--- src/rtl/exec_pkg.sv ---
// Shared definitions for the sequential execution unit: opcode map, instruction
// field positions, flag bit indices and FSM state encoding.
package exec_pkg;

   localparam logic [4:0] OP_MOVSGPR = 5'd0;
   localparam logic [4:0] OP_MOV     = 5'd1;
   localparam logic [4:0] OP_ADD     = 5'd2;
   localparam logic [4:0] OP_SUB     = 5'd3;
   localparam logic [4:0] OP_MUL     = 5'd4;
   localparam logic [4:0] OP_ROR     = 5'd5;
   localparam logic [4:0] OP_RAND    = 5'd6;
   localparam logic [4:0] OP_RXOR    = 5'd7;
   localparam logic [4:0] OP_RXNOR   = 5'd8;
   localparam logic [4:0] OP_RNAND   = 5'd9;
   localparam logic [4:0] OP_RNOR    = 5'd10;
   localparam logic [4:0] OP_RNOT    = 5'd11;

   localparam int OPER_HI  = 31;
   localparam int OPER_LO  = 27;
   localparam int RDST_HI  = 26;
   localparam int RDST_LO  = 22;
   localparam int RSRC1_HI = 21;
   localparam int RSRC1_LO = 17;
   localparam int IMM_BIT  = 16;
   localparam int RSRC2_HI = 15;
   localparam int RSRC2_LO = 11;
   localparam int ISRC_HI  = 15;
   localparam int ISRC_LO  = 0;

   localparam int FLG_Z = 3;
   localparam int FLG_N = 2;
   localparam int FLG_C = 1;
   localparam int FLG_V = 0;

   typedef enum logic [1:0] {
      ST_IDLE = 2'd0,
      ST_MUL  = 2'd1,
      ST_WB   = 2'd2
   } state_t;

   // The rsrc2 field aliases isrc, so it only names a register in register mode.
   function automatic logic uses_rsrc2(input logic [4:0] oper, input logic imm_mode);
      return !imm_mode && (oper inside {OP_ADD, OP_SUB, OP_MUL, OP_ROR, OP_RAND,
                                        OP_RXOR, OP_RXNOR, OP_RNAND, OP_RNOR});
   endfunction

endpackage

--- src/rtl/seq_mul_unit.sv ---
// Unsigned shift-add multiplier: one add/shift iteration per cycle, DATA_W cycles
// per product; done marks the cycle whose closing edge completes the product.
module seq_mul_unit #(
   parameter int DATA_W = 16
) (
   input  logic                  clk,
   input  logic                  rst_n,
   input  logic                  start,
   input  logic [DATA_W-1:0]     a,
   input  logic [DATA_W-1:0]     b,
   output logic                  done,
   output logic [2*DATA_W-1:0]   product
);

   localparam int CNT_W = $clog2(DATA_W);
   localparam logic [CNT_W-1:0] LAST = CNT_W'(DATA_W - 1);

   logic [DATA_W-1:0] mcand;
   logic [CNT_W-1:0]  cnt;
   logic              busy;
   logic [DATA_W:0]   partial;

   // Low half starts as the multiplier and drains out of bit 0 as the product fills in.
   assign partial = {1'b0, product[2*DATA_W-1:DATA_W]} + {1'b0, (product[0] ? mcand : '0)};
   assign done    = busy && (cnt == LAST);

   always_ff @(posedge clk or negedge rst_n) begin
      if (!rst_n) begin
         product <= '0;
         mcand   <= '0;
         cnt     <= '0;
         busy    <= 1'b0;
      end else if (start) begin
         product <= {{DATA_W{1'b0}}, b};
         mcand   <= a;
         cnt     <= '0;
         busy    <= 1'b1;
      end else if (busy) begin
         product <= {partial, product[DATA_W-1:1]};
         cnt     <= cnt + 1'b1;
         if (cnt == LAST) busy <= 1'b0;
      end
   end

endmodule

--- src/rtl/seq_exec_unit.sv ---
// Clocked register-file ALU with valid/ready issue, multi-cycle multiply,
// status flags, illegal-instruction error pulse, write-back monitor and debug read.
module seq_exec_unit import exec_pkg::*; #(
   parameter int DATA_W = 16,
   parameter int NREG   = 32
) (
   input  logic              clk,
   input  logic              rst_n,
   input  logic [31:0]       instr,
   input  logic              instr_valid,
   output logic              instr_ready,
   output logic              wb_valid,
   output logic [4:0]        wb_addr,
   output logic [DATA_W-1:0] wb_data,
   output logic [3:0]        flags,
   output logic              err,
   input  logic [4:0]        dbg_addr,
   output logic [DATA_W-1:0] dbg_data,
   output logic [DATA_W-1:0] sgpr
);

   localparam int MSB = DATA_W - 1;

   logic [DATA_W-1:0] gpr [NREG];
   state_t            state;
   logic [4:0]        mul_rdst;

   logic [4:0]        oper, rdst, rsrc1, rsrc2;
   logic              imm_mode;
   logic [15:0]       isrc;
   logic [DATA_W-1:0] op_a, op_b, result;
   logic [DATA_W:0]   sum, diff;
   logic [3:0]        flags_nxt;
   logic              illegal, accept, mul_start, mul_done;
   logic [2*DATA_W-1:0] product;

   // Index fields are 5 bits but the file may be smaller; out-of-range reads give 0.
   function automatic logic [DATA_W-1:0] rd_gpr(input logic [4:0] idx);
      logic [DATA_W-1:0] val;
      val = '0;
      for (int i = 0; i < NREG; i++)
         if (idx == 5'(i)) val = gpr[i];
      return val;
   endfunction

   assign accept    = instr_valid && instr_ready;
   assign mul_start = accept && !illegal && (oper == OP_MUL);
   assign dbg_data  = rd_gpr(dbg_addr);

   always_comb begin
      // NOTE: every variable written here gets a default first so no latch is inferred.
      oper      = instr[OPER_HI:OPER_LO];
      rdst      = instr[RDST_HI:RDST_LO];
      rsrc1     = instr[RSRC1_HI:RSRC1_LO];
      imm_mode  = instr[IMM_BIT];
      rsrc2     = instr[RSRC2_HI:RSRC2_LO];
      isrc      = instr[ISRC_HI:ISRC_LO];
      op_a      = rd_gpr(rsrc1);
      op_b      = imm_mode ? DATA_W'(isrc) : rd_gpr(rsrc2);
      sum       = {1'b0, op_a} + {1'b0, op_b};
      diff      = {1'b0, op_a} - {1'b0, op_b};
      result    = '0;
      flags_nxt = '0;
      case (oper)
         OP_MOVSGPR: result = sgpr;
         OP_MOV:     result = imm_mode ? op_b : op_a;
         OP_ADD: begin
            result           = sum[MSB:0];
            flags_nxt[FLG_C] = sum[DATA_W];
            flags_nxt[FLG_V] = (op_a[MSB] == op_b[MSB]) && (result[MSB] != op_a[MSB]);
         end
         OP_SUB: begin
            result           = diff[MSB:0];
            flags_nxt[FLG_C] = diff[DATA_W];
            flags_nxt[FLG_V] = (op_a[MSB] != op_b[MSB]) && (result[MSB] != op_a[MSB]);
         end
         OP_ROR:   result = op_a | op_b;
         OP_RAND:  result = op_a & op_b;
         OP_RXOR:  result = op_a ^ op_b;
         OP_RXNOR: result = ~(op_a ^ op_b);
         OP_RNAND: result = ~(op_a & op_b);
         OP_RNOR:  result = ~(op_a | op_b);
         OP_RNOT:  result = imm_mode ? ~op_b : ~op_a;
         default:  result = '0;
      endcase
      flags_nxt[FLG_Z] = (result == '0);
      flags_nxt[FLG_N] = result[MSB];
      illegal = (oper > OP_RNOT) || (int'(rdst) >= NREG) || (int'(rsrc1) >= NREG) ||
                (uses_rsrc2(oper, imm_mode) && (int'(rsrc2) >= NREG));
   end

   seq_mul_unit #(.DATA_W(DATA_W)) u_mul (
      .clk     (clk),
      .rst_n   (rst_n),
      .start   (mul_start),
      .a       (op_a),
      .b       (op_b),
      .done    (mul_done),
      .product (product)
   );

   always_ff @(posedge clk or negedge rst_n) begin
      if (!rst_n) begin
         state       <= ST_IDLE;
         instr_ready <= 1'b1;
         wb_valid    <= 1'b0;
         wb_addr     <= '0;
         wb_data     <= '0;
         err         <= 1'b0;
         flags       <= '0;
         sgpr        <= '0;
         mul_rdst    <= '0;
         // NOTE: the register file is architecturally cleared by reset, so it lives in flops, not RAM.
         for (int i = 0; i < NREG; i++) gpr[i] <= '0;
      end else begin
         // NOTE: state uses non-blocking assignments so every read sees pre-edge values.
         wb_valid <= 1'b0;
         err      <= 1'b0;
         case (state)
            ST_IDLE: begin
               if (accept) begin
                  if (illegal) begin
                     err <= 1'b1;
                  end else if (oper == OP_MUL) begin
                     state       <= ST_MUL;
                     instr_ready <= 1'b0;
                     mul_rdst    <= rdst;
                  end else begin
                     for (int i = 0; i < NREG; i++)
                        if (rdst == 5'(i)) gpr[i] <= result;
                     wb_valid <= 1'b1;
                     wb_addr  <= rdst;
                     wb_data  <= result;
                     if (oper != OP_MOVSGPR) flags <= flags_nxt;
                  end
               end
            end
            ST_MUL: begin
               if (mul_done) state <= ST_WB;
            end
            ST_WB: begin
               for (int i = 0; i < NREG; i++)
                  if (mul_rdst == 5'(i)) gpr[i] <= product[MSB:0];
               sgpr         <= product[2*DATA_W-1:DATA_W];
               flags        <= {(product[MSB:0] == '0), product[MSB],
                                (|product[2*DATA_W-1:DATA_W]), 1'b0};
               wb_valid     <= 1'b1;
               wb_addr      <= mul_rdst;
               wb_data      <= product[MSB:0];
               state        <= ST_IDLE;
               instr_ready  <= 1'b1;
            end
            default: begin
               state       <= ST_IDLE;
               instr_ready <= 1'b1;
            end
         endcase
      end
   end

endmodule

--- config.mk ---
export PLATFORM = asap7
export DESIGN_NAME = seq_exec_unit
export DESIGN_NICKNAME = d
export VERILOG_FILES = /design/src/rtl/exec_pkg.sv /design/src/rtl/seq_mul_unit.sv /design/src/rtl/seq_exec_unit.sv
export SDC_FILE = /design/constraint.sdc
export NUM_CORES = 2
export LEC_CHECK = 0
export BUFFER_PORTS_ARGS = -buffer_cell BUFx2_ASAP7_75t_R
export CORE_ASPECT_RATIO = 1.2
export CORE_MARGIN = 0.75
export CORE_UTILIZATION = 49
export CORNER = TC
export DETAILED_ROUTE_END_ITERATION = 7
export PLACE_DENSITY_LB_ADDON = 0.05
export SKIP_CTS_REPAIR_TIMING = 1
export SLEW_MARGIN = 20
export SYNTH_ARGS = -nofsm -noshare
export SYNTH_HDL_FRONTEND = slang
export SYNTH_HIERARCHICAL = 1
export SYNTH_MINIMUM_KEEP_SIZE = 0
export SYNTH_SLANG_ARGS = --single-unit
--- constraint.sdc ---
# times in ps, capacitances in fF
create_clock -name clk -period 1920 [get_ports clk]
set_input_delay 192 -clock clk [delete_from_list [all_inputs] [get_ports clk]]
set_output_delay 192 -clock clk [all_outputs]
set_load 2 [all_outputs]
==> results.toml <==
[status]
status = "completed"

[synth]
synth_seq_cells = 616
yosys_most_used_dff = "DFFASRHQNx1"
synth.avg_cell_area_sq_um = 0.140
syn_area_sq_um = 631
synth-seq-area-share_pct = 37.0
yosysUniqueCellTypes = 54
syn-instance-count = 4524
ys_warn_count = 33
synthArstFlopShare_pct = 100

[pwr]
pwr_density_cell_mw_per_mm2 = 1230
intPower_uw = 518
p_clk_share_pct = 36.1
power.total_uw = 826
p_leak_nw = 572
p_sw_uw = 308
power_frac_seq_pct = 35.3
p_sw_share_pct = 37.2
peakVddDrop_mv = 1.27
pwr-share-comb_pct = 28.6

[floorplanning]
ios = 100
start_util_pct = 49.3
rows = 145
die_w_um = 34.3
dieHeight_um = 40.8
die-area_sq_mm = 0.00140
coreArea_sq_mm = 0.00128

[drt]
via_count = 57300
ant_nets = 0
drtPass1Iterations = 5
via_per_inst = 10.7
wire_per_inst_um = 4.99
wl_um = 26900
drtIter0Drc = 2317
drcViolationCount = 0

[sta]
timing_hold_violations_final = 0
period_share_pct = 50.6
final.min_clock_period_ps = 971
worst_clock_skew_ps = 13.3
setup-violations-final = 0
tns_ps = 0
rsz0062_at_grt = "no"
worst_slew_pin_slew_ps = 262
fmax_mhz = 1030
slew_violations = 0
slew-limit-headroom_pct = 18.1

[worst_hold_path]
hp-class = "flip-flop to flip-flop"
hold_start = "wb_addr[0]$_DFFE_PN0P_"
holdPathStages = 1
min_to = "wb_addr[0]$_DFFE_PN0P_"

[finish]
final_common_cell = "AO21x1"
fin_nets = 5031
final_cell_mix = "AO21x1, DFFASRHQNx1, TIEHIx1"
area_growth_pct = 6.75
diodes = 0
drive_gt1_share_pct = 24.9

[worst_setup_path]
rrSetupSlack_ps = 1201
cpPeakStageDelay_ps = 129
critical_path.most_common_cell = "AOI221x1"
crit_type = "input port to flip-flop"
crit_path_end_kind = "flip-flop"
cp.required_ps = 2003
path_cells = "BUFx2 -> INVx1 -> OR4x1 -> OA22x2 -> OA211x2 -> AND4x1 -> AO22x1 -> INVx3 -> AOI221x1 -> OR5x1 -> AO221x1 -> AO21x2 -> OA21x2 -> XNOR2x2 -> AOI221x1 -> AOI21x1 -> BUFx3 -> AO21x1"
crit_buf_inv = 4
worst_ep_arrival_time_ps = 1054
cpLargestDelayFamily = "compound AO/OA/AOI/OAI gates"
reg2reg_from = "gpr[450]$_DFFE_PN0P_"
startpoint = "instr[20]"
critical-path-slowest-cell = "OR4x1"
r2r_end = "gpr[381]$_DFFE_PN0P_"
path_max_fanout = 33
r2r_cells = 16
cp-start-kind = "input port"

[clock_tree]
cts_sinks = 616
cts_made_buffers = 36
clkTransAtPathRegs_ps = 17
clk_path_buf_depth = 3
ctsRootBufferMaster = "BUFx8"
cts_tree = "done"
htreeDepth = 2
clock_latency_ps = 107

[grt]
grt_pass1_wl_um = 35100
grt_pass1_vias = 45400
grt_max_degree = 112
overflow = 0
grtUsageTotal_pct = 22.0

[placement]
hpwl_um = 17400
place.gp.congestion = 0.710
port_buffers = 99

[run]
cap_violations = 0
## cell families (layout without fill, tap and decap cells)
group           after synthesis  after routing  synth area share, %
simple gates               1502           1502                 22.0
xor+xnor                     51             51                 1.30
flops                       616            616                 37.0
fa+ha+maj                    28             28                0.617
buf+inv                     584            462                 6.16
compound gates             1741           1741                 32.9
other cells                   2            616               0.0139
## state kept, by name, indices dropped and copies added (netlist names)
name / flops
u_mul/mcand: 16
err: 1
flags: 4
instr_ready: 1
wb_valid: 1
mul_rdst: 5
u_mul/busy: 1
wb_data: 16
state: 2
u_mul/product: 32
u_mul/cnt: 4
sgpr: 16
wb_addr: 5
gpr: 512
## how the worst max path moves through the flow
stage,end,depth (start not counted)
4_1_cts,gpr[303]$_DFFE_PN0P_,17
2_1_floorplan,flags[3]$_DFFE_PN0P_,21
3_3_place_gp,gpr[28]$_DFFE_PN0P_,18
3_5_place_dp,wb_data[15]$_DFFE_PN0P_,17
5_1_grt,gpr[381]$_DFFE_PN0P_,18
6_report,gpr[43]$_DFFE_PN0P_,18
## metrics by stage
step	utilization [%]	area [sq um]	hold WS, ps	worst slack (ps)	std cells
floorplan	-	658	55.1	1095	5138
CTS	52.3	670	57.6	999	5367
finish	52.6	674	57.8	949	5379
global route	52.6	674	59.2	966	5379
detailed placement	51.1	655	58.1	889	5301
global placement	51.1	654	57.4	886	5298
## cell usage after synthesis, types with 80 or more instances
master,number,area (sq um)
AND2x2,108,9.45
AND3x1,107,9.36
AND4x1,129,13.2
AO21x1,627,54.8
BUFx2,361,26.3
DFFASRHQNx1,616,234
INVx1,176,7.70
NAND2x1,120,10.5
NOR2x1,598,52.3
OA211x2,103,12.0
OA21x2,106,10.8
OA22x2,418,60.9
OAI22x1,289,42.1
OR2x2,80,7.00
OR3x1,131,11.5
OR4x1,144,14.7
## power by group through the flow
| stage | clock network [mW] | registers, mW | logic, mW |
|---|---|---|---|
| 4_1_cts | 0.296 | 0.292 | 0.229 |
| 6_report | 0.298 | 0.291 | 0.237 |
| 3_5_place_dp | 0 | 0.299 | 0.229 |
| 2_1_floorplan | 0 | 0.294 | 0.195 |
| 3_3_place_gp | 0 | 0.299 | 0.227 |
| 5_1_grt | 0.308 | 0.291 | 0.242 |
## worst reg2reg max path: stages (launching register included)
cell and delay, ps:
DFFASRHQNx1 87, OR4x1 54, OA21x2 23, AND4x1 18, AND4x1 26, AO21x1 53
INVx2 35, AOI221x1 37, OR5x1 61, AO221x1 35, AO21x2 36, OA211x2 37
OR3x1 28, OA211x2 42, AOI21x1 14, BUFx3 41, AO21x1 66
## cell type report
type / count / area (sq um)
inverters: 184 / 8.19
clock buffers: 48 / 12.8
multi-input cells: 3322 / 359
flip-flops and latches: 616 / 234
clock inverters: 18 / 3.06
tie cells: 616 / 26.9
repair buffers: 212 / 20.0
fillers: 6874 / 607
well taps: 363 / 10.6
## per-layer routing
metal	GRT usage [%]	vias up	wire length [um]
M3	43.2	6863	12300
M1	-	17100	-
M2	44.1	31400	7490
M7	0.694	-	115
M5	9.16	243	1960
M6	0.814	42	216
M4	11.2	1700	4730
Note: power is estimated with default switching activity, not from simulation.
